`src/rtl/duc_bypass_ctrl_if.sv`:
```
// Handshake and config bundle between the DUC bypass controller and its surroundings.
// slave: controller side; master: driving environment side.
interface duc_bypass_ctrl_if #(
  parameter int unsigned N_STAGES  = 3,
  parameter int unsigned CNT_WIDTH = 8
);
  logic [N_STAGES-1:0]  cfg_bypass_in;
  logic                 cfg_valid_in;
  logic                 cfg_ready_out;
  logic [N_STAGES-1:0]  bypass_out;
  logic                 up_valid_in;
  logic                 up_ready_out;
  logic                 duc_valid_out;
  logic                 duc_ready_in;
  logic                 mon_valid_in;
  logic                 mon_ready_in;
  logic                 busy_out;
  logic [CNT_WIDTH-1:0] outstanding_out;
  logic                 timeout_err_out;

  modport slave (
    input  cfg_bypass_in, cfg_valid_in, up_valid_in, duc_ready_in, mon_valid_in, mon_ready_in,
    output cfg_ready_out, bypass_out, up_ready_out, duc_valid_out, busy_out, outstanding_out,
    timeout_err_out
  );

  modport master (
    output cfg_bypass_in, cfg_valid_in, up_valid_in, duc_ready_in, mon_valid_in, mon_ready_in,
    input  cfg_ready_out, bypass_out, up_ready_out, duc_valid_out, busy_out, outstanding_out,
    timeout_err_out
  );
endinterface

```
`src/rtl/duc_bypass_ctrl.sv`:
```
// Bypass reconfiguration sequencer for the x2 interpolator chain: stall, drain, settle, apply.
// Optional drain timeout is enabled by defining DUC_BYPASS_CTRL_TIMEOUT_EN.
module duc_bypass_ctrl #(
  parameter int unsigned         N_STAGES       = 3,
  parameter int unsigned         CNT_WIDTH      = 8,
  parameter int unsigned         SETTLE_CYCLES  = 4,
  parameter logic [N_STAGES-1:0] RESET_BYPASS   = '0,
  parameter int unsigned         TIMEOUT_CYCLES = 1024
) (
  input logic              clk,
  input logic              arst_n,
  duc_bypass_ctrl_if.slave bus
);

  localparam logic [1:0] StRun    = 2'd0;
  localparam logic [1:0] StDrain  = 2'd1;
  localparam logic [1:0] StSettle = 2'd2;
  localparam logic [1:0] StApply  = 2'd3;

  // Wide enough to hold count + largest ratio without overflow in the gate compare.
  localparam int unsigned SumW  = CNT_WIDTH + N_STAGES + 1;
  localparam int unsigned ZeroW = $clog2(N_STAGES + 1);
  localparam logic [SumW-1:0] CntMax = {{(N_STAGES + 1){1'b0}}, {CNT_WIDTH{1'b1}}};

  if (SETTLE_CYCLES > 255 || TIMEOUT_CYCLES == 0 || N_STAGES == 0) begin : g_bad_params
    $error("duc_bypass_ctrl: parameter out of range");
  end

  logic [1:0]           state_q, state_d;
  logic [N_STAGES-1:0]  bypass_q, bypass_d;
  logic [N_STAGES-1:0]  pending_q, pending_d;
  logic [CNT_WIDTH-1:0] cnt_q, cnt_d, cnt_nxt;
  logic [7:0]           settle_q, settle_d;

  logic [ZeroW-1:0]     zero_cnt;
  logic [SumW-1:0]      ratio;
  logic                 gate;
  logic                 in_acc;
  logic                 out_acc;
  logic                 cfg_acc;
  logic                 timeout_fire;

  // Each bypassed stage removes one x2 factor from the output/input sample ratio.
  always_comb begin
    zero_cnt = '0;
    for (int i = 0; i < N_STAGES; i++) begin
      zero_cnt = zero_cnt + ZeroW'(!bypass_q[i]);
    end
    ratio = SumW'(1) << zero_cnt;
  end

  assign gate    = (state_q == StRun) && ((SumW'(cnt_q) + ratio) <= CntMax);
  assign in_acc  = bus.up_valid_in & gate & bus.duc_ready_in;
  assign out_acc = bus.mon_valid_in & bus.mon_ready_in;
  assign cfg_acc = bus.cfg_valid_in & (state_q == StRun);

  always_comb begin
    cnt_nxt = cnt_q + (in_acc ? ratio[CNT_WIDTH-1:0] : '0);
    if (out_acc && (cnt_nxt != '0)) begin
      cnt_nxt = cnt_nxt - CNT_WIDTH'(1);
    end
    cnt_d = timeout_fire ? '0 : cnt_nxt;
  end

`ifdef DUC_BYPASS_CTRL_TIMEOUT_EN
  localparam int unsigned DrainW = $clog2(TIMEOUT_CYCLES + 1);

  logic [DrainW-1:0] drain_q, drain_d;
  logic              timeout_err_q, timeout_err_d;

  // A drain that completes in the same cycle as the limit is a normal exit, not a timeout.
  assign timeout_fire = (state_q == StDrain) && (drain_q == DrainW'(TIMEOUT_CYCLES - 1)) &&
                        (cnt_nxt != '0);

  always_comb begin
    drain_d       = drain_q;
    timeout_err_d = timeout_err_q;
    if (cfg_acc) begin
      drain_d       = '0;
      timeout_err_d = 1'b0;
    end else if (state_q == StDrain) begin
      drain_d = drain_q + DrainW'(1);
    end
    if (timeout_fire) begin
      timeout_err_d = 1'b1;
    end
  end

  always_ff @(posedge clk or negedge arst_n) begin
    if (!arst_n) begin
      drain_q       <= '0;
      timeout_err_q <= 1'b0;
    end else begin
      drain_q       <= drain_d;
      timeout_err_q <= timeout_err_d;
    end
  end

  assign bus.timeout_err_out = timeout_err_q;
`else
  assign timeout_fire        = 1'b0;
  assign bus.timeout_err_out = 1'b0;
`endif

  always_comb begin
    state_d   = state_q;
    bypass_d  = bypass_q;
    pending_d = pending_q;
    settle_d  = settle_q;
    case (state_q)
      StRun: begin
        if (cfg_acc) begin
          pending_d = bus.cfg_bypass_in;
          state_d   = StDrain;
        end
      end
      StDrain: begin
        if ((cnt_nxt == '0) || timeout_fire) begin
          state_d  = StSettle;
          settle_d = 8'(SETTLE_CYCLES);
        end
      end
      StSettle: begin
        if (settle_q == 8'd0) begin
          state_d = StApply;
        end else begin
          settle_d = settle_q - 8'd1;
        end
      end
      StApply: begin
        bypass_d = pending_q;
        state_d  = StRun;
      end
      default: state_d = StRun;
    endcase
  end

  always_ff @(posedge clk or negedge arst_n) begin
    if (!arst_n) begin
      state_q   <= StRun;
      bypass_q  <= RESET_BYPASS;
      pending_q <= RESET_BYPASS;
      cnt_q     <= '0;
      settle_q  <= '0;
    end else begin
      state_q   <= state_d;
      bypass_q  <= bypass_d;
      pending_q <= pending_d;
      cnt_q     <= cnt_d;
      settle_q  <= settle_d;
    end
  end

  assign bus.duc_valid_out   = bus.up_valid_in & gate;
  assign bus.up_ready_out    = bus.duc_ready_in & gate;
  assign bus.cfg_ready_out   = (state_q == StRun);
  assign bus.busy_out        = (state_q != StRun);
  assign bus.bypass_out      = bypass_q;
  assign bus.outstanding_out = cnt_q;

endmodule

```
`src/flat_wrapper.sv`:
```
// flat-port wrapper written by rule: the top's interface ports become plain ports
module duc_bypass_ctrl_flat 
#(
  parameter int unsigned         N_STAGES       = 3,
  parameter int unsigned         CNT_WIDTH      = 8,
  parameter int unsigned         SETTLE_CYCLES  = 4,
  parameter logic [N_STAGES-1:0] RESET_BYPASS   = '0,
  parameter int unsigned         TIMEOUT_CYCLES = 1024
)
  (clk, arst_n, bus_cfg_bypass_in, bus_cfg_valid_in, bus_up_valid_in, bus_duc_ready_in, bus_mon_valid_in, bus_mon_ready_in, bus_cfg_ready_out, bus_bypass_out, bus_up_ready_out, bus_duc_valid_out, bus_busy_out, bus_outstanding_out, bus_timeout_err_out);
  duc_bypass_ctrl_if #(.N_STAGES(N_STAGES), .CNT_WIDTH(CNT_WIDTH)) bus_i ();
  input logic clk;
  input logic arst_n;
  input wire logic [$bits(bus_i.cfg_bypass_in)-1:0] bus_cfg_bypass_in;
  input wire logic [$bits(bus_i.cfg_valid_in)-1:0] bus_cfg_valid_in;
  input wire logic [$bits(bus_i.up_valid_in)-1:0] bus_up_valid_in;
  input wire logic [$bits(bus_i.duc_ready_in)-1:0] bus_duc_ready_in;
  input wire logic [$bits(bus_i.mon_valid_in)-1:0] bus_mon_valid_in;
  input wire logic [$bits(bus_i.mon_ready_in)-1:0] bus_mon_ready_in;
  output wire logic [$bits(bus_i.cfg_ready_out)-1:0] bus_cfg_ready_out;
  output wire logic [$bits(bus_i.bypass_out)-1:0] bus_bypass_out;
  output wire logic [$bits(bus_i.up_ready_out)-1:0] bus_up_ready_out;
  output wire logic [$bits(bus_i.duc_valid_out)-1:0] bus_duc_valid_out;
  output wire logic [$bits(bus_i.busy_out)-1:0] bus_busy_out;
  output wire logic [$bits(bus_i.outstanding_out)-1:0] bus_outstanding_out;
  output wire logic [$bits(bus_i.timeout_err_out)-1:0] bus_timeout_err_out;
  assign bus_i.cfg_bypass_in = bus_cfg_bypass_in;
  assign bus_i.cfg_valid_in = bus_cfg_valid_in;
  assign bus_i.up_valid_in = bus_up_valid_in;
  assign bus_i.duc_ready_in = bus_duc_ready_in;
  assign bus_i.mon_valid_in = bus_mon_valid_in;
  assign bus_i.mon_ready_in = bus_mon_ready_in;
  assign bus_cfg_ready_out = bus_i.cfg_ready_out;
  assign bus_bypass_out = bus_i.bypass_out;
  assign bus_up_ready_out = bus_i.up_ready_out;
  assign bus_duc_valid_out = bus_i.duc_valid_out;
  assign bus_busy_out = bus_i.busy_out;
  assign bus_outstanding_out = bus_i.outstanding_out;
  assign bus_timeout_err_out = bus_i.timeout_err_out;
  duc_bypass_ctrl #(.N_STAGES(N_STAGES), .CNT_WIDTH(CNT_WIDTH), .SETTLE_CYCLES(SETTLE_CYCLES), .RESET_BYPASS(RESET_BYPASS), .TIMEOUT_CYCLES(TIMEOUT_CYCLES)) u_core (.clk(clk), .arst_n(arst_n), .bus(bus_i));
endmodule
```
`config.mk`:
```
export PLATFORM = asap7
export DESIGN_NAME = duc_bypass_ctrl_flat
export DESIGN_NICKNAME = d
export VERILOG_FILES = /design/src/rtl/duc_bypass_ctrl_if.sv /design/src/rtl/duc_bypass_ctrl.sv /design/src/flat_wrapper.sv
export SDC_FILE = /design/constraint.sdc
export NUM_CORES = 1
export LEC_CHECK = 0
export ABC_AREA = 1
export BUFFER_PORTS_ARGS = -buffer_cell BUFx4_ASAP7_75t_R
export CAP_MARGIN = 20
export CORE_ASPECT_RATIO = 0.9
export CORE_MARGIN = 1
export CORE_UTILIZATION = 46
export CORNER = BC
export CTS_BUF_LIST = BUFx8_ASAP7_75t_R
export CTS_CLUSTER_DIAMETER = 15
export DETAILED_ROUTE_END_ITERATION = 6
export PLACE_DENSITY = 0.75
export RECOVER_POWER = 50
export SLEW_MARGIN = 5
export SYNTH_ARGS = -nofsm -noshare
export SYNTH_HDL_FRONTEND = slang
export SYNTH_SLANG_ARGS = --single-unit
```
`constraint.sdc`:
```
# times in ps, capacitances in fF
create_clock -name clk -period 1100 [get_ports clk]
set_clock_uncertainty 15 [all_clocks]
set_input_delay 220 -clock clk [delete_from_list [all_inputs] [get_ports clk]]
set_output_delay 220 -clock clk [all_outputs]
set_load 1 [all_outputs]
```
After elaboration in Yosys (flattened, before gate mapping)

Cells that the tools add are included.

Mux-type cells: 9
Bitwise operators: 5
$lt $le $gt $ge: 1
Equal/unequal tests: 7
Shifts and indexed selects: 1
Reduce and logical (&&, ||, !) cells: 14
Add/sub/neg operators: 6

Operator list:

| operator                                                        | number |
|---|---|
| two-way mux 8 bit                                               | 4 |
| zero test 8 bit                                                 | 2 |
| case mux 8 bit (2 select lines)                                 | 1 |
| subtractor 8 x 1 -> 8 bit, second input constant                | 2 |
| adder 8 x 12 -> 12 bit                                          | 1 |
| less-or-equal comparator 12 x 8 -> 1 bit, second input constant | 1 |
| left shift 1 x 2 -> 12 bit, first input constant                | 1 |
| adder 8 bit                                                     | 1 |
| case mux 2 bit (4 select lines)                                 | 1 |
| nonzero test 8 bit                                              | 1 |
| two-way mux 2 bit                                               | 3 |
| inequality test 2 x 1 -> 1 bit, second input constant           | 3 |
| AND reduction 3 bit                                             | 2 |
| bitwise AND 1 bit                                               | 5 |
| equality test 2 bit, second input constant                      | 2 |
| nonzero test 2 bit                                              | 2 |
| zero test 1 bit                                                 | 3 |
| adder 1 x 1 -> 2 bit                                            | 1 |
| adder 2 x 1 -> 2 bit                                            | 1 |
| equality test 2 x 1 -> 1 bit, second input constant             | 1 |
| logical AND 1 bit                                               | 2 |
| zero test 2 bit                                                 | 1 |
| inequality test 2 bit, second input constant                    | 1 |
| AND reduction 2 bit                                             | 1 |

Output and inout bits: 16
Flip-flop bits (word level): 24
Bits of input ports: 10

Longest topological paths before layout

Gate-level depths: netlist (run 1).

Depth after elaboration: 17
Mapped depth: 27
Depth with buffers taken out: 26

Worst setup path before layout (run 1)

Ideal clock, no wire load.

Path type: input-to-reg
Start: in bus_duc_ready_in
End: reg u_core.settle_q[0]
Path buffers: 0
Path slack: 568.1 ps
Setup time: 15.4 ps
Arrival: 501.4 ps
Stages on the path: 17
Path through: INVx1 > NOR3x2 > NAND2x1 > INVx2 > AOI21x1 > XOR2x2 > NOR2x2 > NAND2x1 > NOR2x2 > NAND2x1 > OAI21x1 > XOR2x2 > NAND3x2 > NOR2x2 > AOI21x1 > INVx2 > OAI21x1

Word-level cells in the longest chain between the ends: 9
Elaborated cells between the ends (all ways): 10
Classes of those cells: add/sub: 2; eq/ne: 1; mux: 2; bitwise: 1; reduce/logical: 4

RTL lines:

| what                                                                              | RTL line               | source |
|---|---|---|
| start, declared                                                                   | flat_wrapper.sv:17     | `input wire logic [$bits(bus_i.duc_ready_in)-1:0] bus_duc_ready_in;` |
| bitwise AND 1 bit (*)                                                             | duc_bypass_ctrl.sv:53  | `assign in_acc = bus.up_valid_in & gate & bus.duc_ready_in;` |
| two-way mux 8 bit (*)                                                             | duc_bypass_ctrl.sv:58  | `cnt_nxt = cnt_q + (in_acc ? ratio[CNT_WIDTH-1:0] : '0);` |
| adder 8 bit (*)                                                                   | duc_bypass_ctrl.sv:58  |  |
| parallel branches: the longest is 2 deep, another holds subtractor 8 x 1 -> 8 bit | --                     |  |
| two-way mux 8 bit (*)                                                             | duc_bypass_ctrl.sv:59  | `if (out_acc && (cnt_nxt != '0)) begin` |
| zero test 8 bit (*)                                                               | duc_bypass_ctrl.sv:118 | `if ((cnt_nxt == '0) \|\| timeout_fire) begin` |
| inequality test 2 x 1 -> 1 bit (no line) (*)                                      | --                     |  |
| AND reduction 3 bit (no line) (*)                                                 | --                     |  |
| end signal, assigned                                                              | duc_bypass_ctrl.sv:150 | `settle_q <= settle_d;` |
| end, declared                                                                     | duc_bypass_ctrl.sv:33  | `logic [7:0] settle_q, settle_d;` |

Every way passes the cells marked *.
A chain may end at the register's enable or synchronous reset.

Final worst setup path (run 1)

Start: reg u_core.bypass_q[2] (netlist: u_core.bus.bypass_out[2])
End: reg u_core.settle_q[0]

Word-level cells in the longest chain between the ends: 16
Elaborated cells between the ends (all ways): 17
Classes of those cells: add/sub: 4; order compare: 1; eq/ne: 1; shift: 1; mux: 2; bitwise: 2; reduce/logical: 6

RTL lines:

| what                                                                              | RTL line               | source |
|---|---|---|
| start, declared                                                                   | duc_bypass_ctrl.sv:30  | `logic [N_STAGES-1:0] bypass_q, bypass_d;` |
| start signal, assigned                                                            | duc_bypass_ctrl.sv:147 | `bypass_q <= bypass_d;` |
| zero test 1 bit (*)                                                               | duc_bypass_ctrl.sv:47  | `zero_cnt = zero_cnt + ZeroW'(!bypass_q[i]);` |
| adder 2 x 1 -> 2 bit (*)                                                          | duc_bypass_ctrl.sv:47  |  |
| left shift 1 x 2 -> 12 bit (*)                                                    | duc_bypass_ctrl.sv:49  | `ratio = SumW'(1) << zero_cnt;` |
| adder 8 x 12 -> 12 bit                                                            | duc_bypass_ctrl.sv:52  | `assign gate = (state_q == StRun) && ((SumW'(cnt_q) + ratio) <= CntMax);` |
| less-or-equal comparator 12 x 8 -> 1 bit                                          | duc_bypass_ctrl.sv:52  |  |
| logical AND 1 bit                                                                 | duc_bypass_ctrl.sv:52  |  |
| bitwise AND 1 bit (2 in a row)                                                    | duc_bypass_ctrl.sv:53  |  |
| two-way mux 8 bit (*)                                                             | duc_bypass_ctrl.sv:58  |  |
| adder 8 bit (*)                                                                   | duc_bypass_ctrl.sv:58  |  |
| parallel branches: the longest is 2 deep, another holds subtractor 8 x 1 -> 8 bit | --                     |  |
| two-way mux 8 bit (*)                                                             | duc_bypass_ctrl.sv:59  |  |
| zero test 8 bit (*)                                                               | duc_bypass_ctrl.sv:118 |  |
| inequality test 2 x 1 -> 1 bit (no line) (*)                                      | --                     |  |
| AND reduction 3 bit (no line) (*)                                                 | --                     |  |

Marked as above.

==> results.md, run 1 <==
- Max VDD drop: 2.257 mV
- Starting Density: 48.23%
- Crit path launch type: flip-flop
- Reg-to-reg critical path endpoint: u_core.settle_q[0]
- Ranking of synthesized cells by area: DFFASRHQNx1 (27%), NAND2x1 (13%), OAI21x1 (8.6%)
- Max-Cap Viols: 0
- Drt via density: 5.924
- IO Pins: 26
- Length of routed M3 wiring: 256 um
- Synth-to-layout area growth: 16.02%
- Later-pin clock latency in the skew report: 35 ps
- DRC: 0
- Total GRT Usage: 6.275%
- Critical path buffers and inverters: 3
- Relative slew slack: 57.59%
- Post-CTS sizing: 0
- Die Wd: 11.04 um
- Cell with the most instances on the worst path: OAI21x1
- Worst reg2reg path depth: 22
- Gate Count Post-Synth: 276
- Commonest cells in the netlist: NAND2x1 (50), INVx1 (40), NOR2x1 (32)
- Register area share after synthesis: 26.87%
- Finished Cell Area: 39.28 um2
- # setup viols final: 0
- Core area: 70.19 um2
- Slew Limit Fails: 0
- Worst path slowest cell: FAx1
- RSZ-0062 raised after global routing: false
- DRT iter0 DRCs: 25
- Max H-tree Level: 1
- Setup bufs post-CTS: 0
- Slew @ Worst Pin: 135.7 ps
- Number of synthesized register bits: 24
- Via count: 2263
- Routability congestion estimate: 0.5403
- First-pass iteration count of the detailed router: 4
- Reg2reg start: u_core.bus.bypass_out[2]
- F_max: 1.661 GHz
- Final WL: 543 um
- WL M4: 38 um
- Post-CTS Hold Buffers: 0
- CTS root buf: BUFx8
- Critical Path Source: u_core.bus.bypass_out[2]
- TritonCTS Buffers: 3
- Avg Inst Size Synth: 0.1227 um2
- Stages on the worst setup path: 22
- M2 wire length: 234 um
- Share of cells above drive strength 1: 25.31%
- DP HPWL: 460.3 um
- CTS Buffer Depth: 2
- Final period util: 54.72%
- CP top delay family: simple AND/OR/NAND/NOR gates
- Die area: 111.9 um2
- Synth warnings: 1
- Antenna viol nets, final: 0
- Critical Path RT: 1105 ps
- Outcome: complete, no violations
- Num rows: 29
- Largest net degree at the start of global routing: 25
- WP data arrival: 607 ps
- Fin crit period: 601.9 ps
- I/O Buffers: 24
- Worst hold path class: reg -> reg
- Power per cell area: 8654 mW/mm2
- Worst path max stage delay: 102 ps
- Sum Neg Setup Slack: 0 ps
- Reg2reg setup slack: 498 ps
- Ant diodes: 0
- Setup Crit Path Kind: reg -> reg
- Area leader, netlist: DFFASRHQNx1
- Clk sinks: 24
- Final hold violation count: 0
- Crit path cell chain: INVx1 -> FAx1 -> NOR2x1 -> NAND2x2 -> OAI21x1 -> AOI21x1 -> OAI21x1 -> NOR3x2 -> NAND2x1 -> INVx3 -> AOI21x1 -> OAI21x1 -> NAND2x1 -> NAND2x2 -> NAND2x1 -> OAI21x1 -> XOR2x2 -> NAND3x2 -> NOR2x2 -> AOI21x1 -> INVx2 -> OAI21x1
- Post-Syn Area: 33.86 um2
- Worst hold slack: 25.10 ps
- Top-area cell type share of the netlist area: 26.87%
- Static Leakage: 0.02103 uW
- Die H: 10.14 um
- Clock transition at path regs: 12 ps
- GRT overflow: 0
- Fin util: 55.96%
- CP endpoint: u_core.settle_q[0]
- Final net count: 337
- First-pass GRT wire length: 913 um
- Routed len/inst: 1.421 um
- Netlist cell types: 26
- Largest fanout on the critical path: 7
- Dominant cell by count in the synthesized netlist: NAND2x1
- CTS tree: done
- DP Area: 38.78 um2
- Vias in the first global route: 2070
- Top_reg_cell synth: DFFASRHQNx1
- CP endpoint kind: flip-flop
- Synth async-reset ratio: 100.0%
==> cell families (layout without fill, tap and decap cells) <==
family / after synthesis / after routing / synth area share, %
compound gates: 63 / 63 / 21.06
xor+xnor: 12 / 12 / 5.685
other cells: 2 / 25 / 0.2584
buf+inv: 53 / 78 / 7.838
flops: 24 / 24 / 26.87
fa+ha+maj: 1 / 1 / 0.6029
simple gates: 121 / 121 / 37.68
==> routing by layer <==
metal / part of all wire (%) / vias to the layer above / GRT usage, %
M1: - / 928 / -
M2: 43 / 1230 / 15.00
M3: 47 / 92 / 12.08
M4: 7.0 / 13 / 1.978
M5: 2.4 / 0 / 1.458
M6: 0 / 0 / 0
M7: 0 / - / 0
==> state kept, by name (all words and copies together) (netlist names) <==
register	count
u_core.bus.bypass_out	3
u_core.pending_q	3
u_core.bus.outstanding_out	8
u_core.state_q	2
u_core.settle_q	8
==> cell type report <==
class | count | area (um2)
clock buffer | 3 | 0.5249
tie | 25 | 1.094
multi-input combinational | 197 | 22.02
fill | 382 | 30.91
sequential | 24 | 9.098
tap | 58 | 1.691
inverter | 51 | 2.435
timing repair buffer | 24 | 2.420
==> through the flow <==
step / total power [uW] / setup WS, ps / instances
global route: 353.1 / 475.8 / 382
detailed placement: 319.3 / 499.9 / 379
floorplan: 287.5 / 568.1 / 299
finish: 339.9 / 498.1 / 382
CTS: 341.6 / 497.0 / 382
global placement: 318.0 / 509.9 / 379
==> where the power goes <==
group	switching (uW)	internal (uW)	leakage [uW]
registers	19.2	51.8	0.00274
logic	150	96.7	0.0178
clock network	9.51	12.4	0.000457
total	179	161	0.0210
==> cells in the final DEF (no fill, tap or decap), types with 4 or more instances in the layout <==
cell type	instances
NAND2x1	50
INVx1	40
NOR2x1	32
OAI21x1	25
DFFASRHQNx1	24
TIEHIx1	24
BUFx4	23
AOI21x1	19
XOR2x2	12
OA21x2	11
INVx2	8
NAND3x1	8
AND2x2	7
NOR2x2	7
AO21x1	6
NAND2x2	4
NOR3x1	4
==> how the worst min path moves through the flow <==
stage,from,slack (ps),to,cells past startpoint
2_1_floorplan,u_core.settle_q[7],23,u_core.settle_q[7],1
3_3_place_gp,u_core.settle_q[7],24,u_core.settle_q[7],1
3_5_place_dp,u_core.settle_q[7],25,u_core.settle_q[7],1
4_1_cts,u_core.settle_q[7],25,u_core.settle_q[7],1
5_1_grt,u_core.settle_q[7],26,u_core.settle_q[7],1
6_report,u_core.settle_q[7],25,u_core.settle_q[7],1
Power figures use the tool's default switching activity.
==> inputs of run 2 (changes only) <==
clock period = 595 ps   (was 1100 ps; I/O delays follow)
==> results.md, run 2 (synthesized netlist as in run 1, its figures left out) <==
- Outcome: complete, no violations
- Slew @ Worst Pin: 77.43 ps (-58.28 ps)
- I/O Buffers: 24 (unchanged)
- Largest net degree at the start of global routing: 25 (unchanged)
- Worst hold slack: 26.03 ps (+0.9263 ps)
- Most frequent cells in the layout: NAND2x1 (50), INVx1 (40), NOR2x1 (32)
- Switching power: 335.2 uW (+87%)
- Critical Path Source: u_core.bus.bypass_out[0]
- GRT overflow: 0 (unchanged)
- Die Wd: 11.04 um (unchanged)
- Core area: 70.19 um2 (unchanged)
- Final WL: 549 um (+1.1%)
- F_max: 1.821 GHz (+9.6%)
- Worst hold path class: reg -> reg
- Crit path launch type: flip-flop
- Share of cells above drive strength 1: 26.22% (+0.91 points)
- Vias in the first global route: 2223 (+7.4%)
- Die area: 111.9 um2 (unchanged)
- Num rows: 29 (unchanged)
- Die H: 10.14 um (unchanged)
- CP top delay family: simple AND/OR/NAND/NOR gates
- Power per cell area: 16210 mW/mm2 (+87%)
- Max-Cap Viols: 0 (unchanged)
- Reg2reg setup slack: 46 ps (-452 ps)
- Most common cell after layout, fill and taps aside: NAND2x1
- WP data arrival: 555 ps (-52 ps)
- Worst path max stage delay: 56 ps (-46 ps)
- Relative slew slack: 75.80% (+18 points)
- RSZ-0062 raised after global routing: false
- Routed len/inst: 1.422 um (about the same)
- IO Pins: 26 (unchanged)
- CTS root buf: BUFx8
- CTS Buffer Depth: 2 (unchanged)
- Reg-to-reg critical path endpoint: u_core.settle_q[0]
- CTS tree: done
- Via count: 2324 (+2.7%)
- Sequential Power Share: 20.3% (-0.6 points)
- DP HPWL: 467.1 um (+1.5%)
- Largest fanout on the critical path: 8 (+1)
- Sum Neg Setup Slack: 0 ps (unchanged)
- First-pass GRT wire length: 930 um (+1.9%)
- CP endpoint kind: flip-flop
- Clk sinks: 24 (unchanged)
- Final period util: 92.29% (+38 points)
- Power Internal: 307.0 uW (+91%)
- Later-pin clock latency in the skew report: 35 ps (about the same)
- First-pass iteration count of the detailed router: 3 (-1)
- Slew Limit Fails: 0 (unchanged)
- Worst reg2reg path depth: 24 (+9.1%)
- WL M4: 50 um (+32%)
- Total GRT Usage: 6.299% (+0.024 points)
- Final net count: 340 (+0.89%)
- Synth-to-layout area growth: 17.01%
- DRC: 0 (unchanged)
- Post-CTS sizing: 0 (unchanged)
- Worst path slowest cell: DFFASRHQNx1
- Drt via density: 6.021 (+1.6%)
- Switching power share of the total: 52.19% (-0.45 points)
- Length of routed M3 wiring: 263 um (+2.7%)
- Ant diodes: 0 (unchanged)
- Clock group share of total power: 6.9% (+0.4 points)
- Static Leakage: 0.02129 uW (+1.2%)
- Critical Path RT: 601 ps (-504 ps)
- Max VDD drop: 3.694 mV (+64%)
- Setup Crit Path Kind: reg -> reg
- # setup viols final: 0 (unchanged)
- Starting Density: 48.23% (unchanged)
- Clock transition at path regs: 14 ps (about the same)
- Pre-CTS setup slack: -4.045 ps (-503.9 ps)
- Comb pwr share: 72.9% (+0.2 points)
- Crit path cell chain: INVx2 -> FAx1 -> BUFx3 -> INVx2 -> AND3x1 -> AOI21x1 -> OAI21x1 -> AOI21x1 -> NAND3x2 -> NAND2x1 -> INVx1 -> NOR2x1 -> NAND2x1 -> OAI21x1 -> NAND2x1 -> NAND2x2 -> NAND2x1 -> OAI21x1 -> XOR2x2 -> NAND3x2 -> NOR2x2 -> AOI21x1 -> INVx2 -> OAI21x1
- TritonCTS Buffers: 3 (unchanged)
- Antenna viol nets, final: 0 (unchanged)
- Worst setup margin: 45.86 ps (-452.2 ps)
- CP endpoint: u_core.settle_q[0]
- Routability congestion estimate: 0.5426 (+0.43%)
- Max H-tree Level: 1 (unchanged)
- Reg2reg start: u_core.bus.bypass_out[0]
- Final hold violation count: 0 (unchanged)
- Stages on the worst setup path: 24 (+9.1%)
- Fin util: 56.44% (+0.48 points)
- M2 wire length: 223 um (-4.7%)
- DRT iter0 DRCs: 59 (+140%)
- Fin crit period: 549.1 ps (-52.80 ps)
- Critical path buffers and inverters: 5 (+2)
-- run 2: metal layers --
layer  global-route usage (%)  up-vias  share of wire (%)
M2                      14.79     1263                 41
M3                      12.62      111                 48
M5                      1.190        0                2.2
M1                          -      935                  -
M6                          0        0                  0
M4                      1.906       15                9.1
M7                          0        -                  0
-- run 2: area by class of cell --
| type | instances | area, um2 |
|---|---|---|
| clock inverter | 1 | 0.07290 |
| tie | 25 | 1.094 |
| clock buffer | 3 | 0.5249 |
| fill | 403 | 30.57 |
| tap | 58 | 1.691 |
| timing repair buffer | 27 | 2.683 |
| inverter | 51 | 2.435 |
| sequential | 24 | 9.098 |
| multi-input combinational | 197 | 22.02 |
-- run 2: timing repair --
action                     CTS  global route
setup buffers                2             0
hold buffers                 0             0
setup endpoints to repair    8             0
-- run 2: worst min path at each step --
stage / from / end / slack [ps] / depth (start not counted)
6_report: u_core.settle_q[7] / u_core.settle_q[7] / 26 / 1
2_1_floorplan: u_core.settle_q[7] / u_core.settle_q[7] / 23 / 1
4_1_cts: u_core.settle_q[7] / u_core.settle_q[7] / 26 / 1
5_1_grt: u_core.settle_q[7] / u_core.settle_q[7] / 27 / 1
3_5_place_dp: u_core.settle_q[7] / u_core.settle_q[7] / 26 / 1
3_3_place_gp: u_core.settle_q[7] / u_core.settle_q[7] / 25 / 1
-- run 2: power groups by stage --
stage	logic [uW]	clock network (uW)	registers, uW
2_1_floorplan	402	0	129
3_3_place_gp	459	0	131
3_5_place_dp	460	0	132
4_1_cts	471	44.1	130
5_1_grt	490	45.2	132
6_report	468	44.2	130
-- run 2: stage by stage --
| step | cell area (um2) | std cells | total power [uW] |
|---|---|---|---|
| global placement | 38.87 | 380 | 589.7 |
| global route | 39.61 | 386 | 667.6 |
| CTS | 39.64 | 386 | 645.4 |
| floorplan | 34.86 | 299 | 531.6 |
| finish | 39.61 | 386 | 642.3 |
| detailed placement | 38.87 | 380 | 591.9 |
==> inputs of run 3 (changes only) <==
clock period = 685 ps   (was 595 ps; I/O delays follow)
==> results.md, run 3 (synthesized netlist as in run 1, its figures left out) <==
- Multi-input combinational cell area: 22.02 um2 (unchanged)
- First-pass iteration count of the detailed router: 3 (unchanged)
- Setup bufs post-CTS: 0 (-2)
- CP endpoint kind: flip-flop
- Post-CTS Hold Buffers: 0 (unchanged)
- Core area: 70.19 um2 (unchanged)
- Setup Crit Path Kind: reg -> reg
- Worst hold path class: reg -> reg
- Worst setup margin: 79.79 ps (+33.93 ps)
- Routability congestion estimate: 0.5387 (-0.72%)
- Final period util: 88.35% (-3.9 points)
- Final hold violation count: 0 (unchanged)
- Finished Cell Area: 39.28 um2 (-0.85%)
- Clk sinks: 24 (unchanged)
- Sequential Power Share: 20.9% (+0.6 points)
- Largest net degree at the start of global routing: 25 (unchanged)
- GRT overflow: 0 (unchanged)
- Cell with the most instances on the worst path: OAI21x1
- Starting Density: 48.23% (unchanged)
- Slew Limit Fails: 0 (unchanged)
- Antenna viol nets, final: 0 (unchanged)
- Max-Cap Viols: 0 (unchanged)
- Drt via density: 5.997 (-0.39%)
- CTS Buffer Depth: 2 (unchanged)
- Die area: 111.9 um2 (unchanged)
- Most common cell after layout, fill and taps aside: NAND2x1
- Routed len/inst: 1.408 um (-0.98%)
- Synth-to-layout area growth: 16.02%
- DP Area: 38.78 um2 (-0.23%)
- CTS root buf: BUFx8
- Max H-tree Level: 1 (unchanged)
- F_max: 1.652 GHz (-9.3%)
- DP HPWL: 460.4 um (-1.4%)
- Die Wd: 11.04 um (unchanged)
- Most frequent cells in the layout: NAND2x1 (50), INVx1 (40), NOR2x1 (32)
- Length of routed M3 wiring: 253 um (-3.8%)
- Die H: 10.14 um (unchanged)
- Clock transition at path regs: 13 ps (about the same)
- M2 wire length: 222 um (-0.45%)
- Pre-CTS setup slack: 84.73 ps (+88.78 ps)
- Crit path cell chain: INVx1 -> FAx1 -> NOR2x1 -> NAND2x2 -> OAI21x1 -> AOI21x1 -> OAI21x1 -> NOR3x2 -> NAND2x1 -> INVx3 -> AOI21x1 -> OAI21x1 -> NAND2x1 -> NAND2x2 -> NAND2x1 -> OAI21x1 -> XOR2x2 -> NAND3x2 -> NOR2x2 -> AOI21x1 -> INVx2 -> OAI21x1
- Final net count: 337 (-0.88%)
- Static Leakage: 0.02103 uW (-1.2%)
- Outcome: complete, no violations
- Num rows: 29 (unchanged)
- Slew @ Worst Pin: 137.0 ps (+59.62 ps)
- Power per cell area: 13900 mW/mm2 (-14%)
- Power Internal: 258.4 uW (-16%)
- Crit path launch type: flip-flop
- Max VDD drop: 3.228 mV (-13%)
- WP data arrival: 610 ps (+55 ps)
- Total GRT Usage: 6.273% (-0.026 points)
- Critical Path RT: 690 ps (+89 ps)
- CTS tree: done
- Comb pwr share: 72.6% (-0.3 points)
- Post-CTS sizing: 0 (unchanged)
- Via count: 2291 (-1.4%)
- Ant diodes: 0 (unchanged)
- Worst path slowest cell: FAx1
- Relative slew slack: 57.17% (-19 points)
- Later-pin clock latency in the skew report: 35 ps (about the same)
- Switching power share of the total: 52.64% (+0.45 points)
- Sum Neg Setup Slack: 0 ps (unchanged)
- Worst path max stage delay: 103 ps (+47 ps)
- Largest fanout on the critical path: 7 (-1)
- # setup viols final: 0 (unchanged)
- Final WL: 538 um (-2.0%)
- First-pass GRT wire length: 929 um (-0.11%)
- DRT iter0 DRCs: 36 (-39%)
- TritonCTS Buffers: 3 (unchanged)
- Switching power: 287.3 uW (-14%)
- Seq. cell area: 9.098 um2 (unchanged)
- Share of cells above drive strength 1: 25.31% (-0.91 points)
- Fin crit period: 605.2 ps (+56.07 ps)
- IO Pins: 26 (unchanged)
- DRC: 0 (unchanged)
- I/O Buffers: 24 (unchanged)
- WL M4: 50 um (unchanged)
- RSZ-0062 raised after global routing: false
- Vias in the first global route: 2122 (-4.5%)
- Clock group share of total power: 6.5% (-0.4 points)
- Filler cells: 393 (-2.5%)
run 3: changes by cell type in the layout (fill, tap and decap cells not counted):
cell   previous run  this run
BUFx3             3         0
INVx3             4         3
run 3: metrics by stage:
stage                     total power, uW  hold slack, ps  utilization, %  instances
final                               545.8           25.15           55.96        382
after floorplan                     461.7           23.41               -        299
after global routing                567.4           27.05           55.96        382
after detailed placement            512.3           24.88           55.26        379
after CTS                           548.2           25.13           56.00        382
after global placement              510.6           24.48           55.26        379
run 3: cell type report:
class | instances | area share (%)
clock buffers | 3 | 1.336
inverters | 51 | 6.199
multi-input cells | 197 | 56.05
flip-flops and latches | 24 | 23.16
well taps | 58 | 4.306
tie cells | 25 | 2.784
repair buffers | 24 | 6.162
run 3: per-layer routing:
| metal | track usage, % | part of all wire [%] | up-vias |
|---|---|---|---|
| M7 | 0 | 0 | - |
| M6 | 0 | 0 | 0 |
| M5 | 1.151 | 1.9 | 0 |
| M4 | 1.906 | 9.3 | 13 |
| M3 | 12.28 | 47 | 106 |
| M2 | 15.08 | 41 | 1244 |
| M1 | - | - | 928 |
run 3: worst max-delay path: cells and delay by family (launching register included):
kind                     cells  cell delay [ps]
AND/OR/NAND/NOR              9              189
XOR/XNOR                     1               31
AO/OA/AOI/OAI                8              144
adder cells (fa/ha/maj)      1              103
flip-flops                   1               56
buffers and inverters        3               47
run 3: power groups by stage:
stage	clock network, uW	logic, uW	registers, uW
2_1_floorplan	0	349	112
3_3_place_gp	0	395	115
3_5_place_dp	0	397	116
4_1_cts	35.8	398	114
5_1_grt	36.8	415	116
6_report	35.4	396	114
run 3: path summary, 6_finish.rpt:
kind / start / to / cells past startpoint / slack, ps
worst min-delay path: u_core.settle_q[7] / u_core.settle_q[7] / 1 / 25
worst min register to register: u_core.settle_q[7] / u_core.settle_q[7] / 1 / 25
min in group asynchronous: arst_n / u_core.settle_q[4] / 1 / 97
worst max-delay path: u_core.bus.bypass_out[2] / u_core.settle_q[0] / 22 / 80
max in group asynchronous: arst_n / u_core.settle_q[0] / 1 / 542
worst max register to register: u_core.bus.bypass_out[2] / u_core.settle_q[0] / 22 / 80
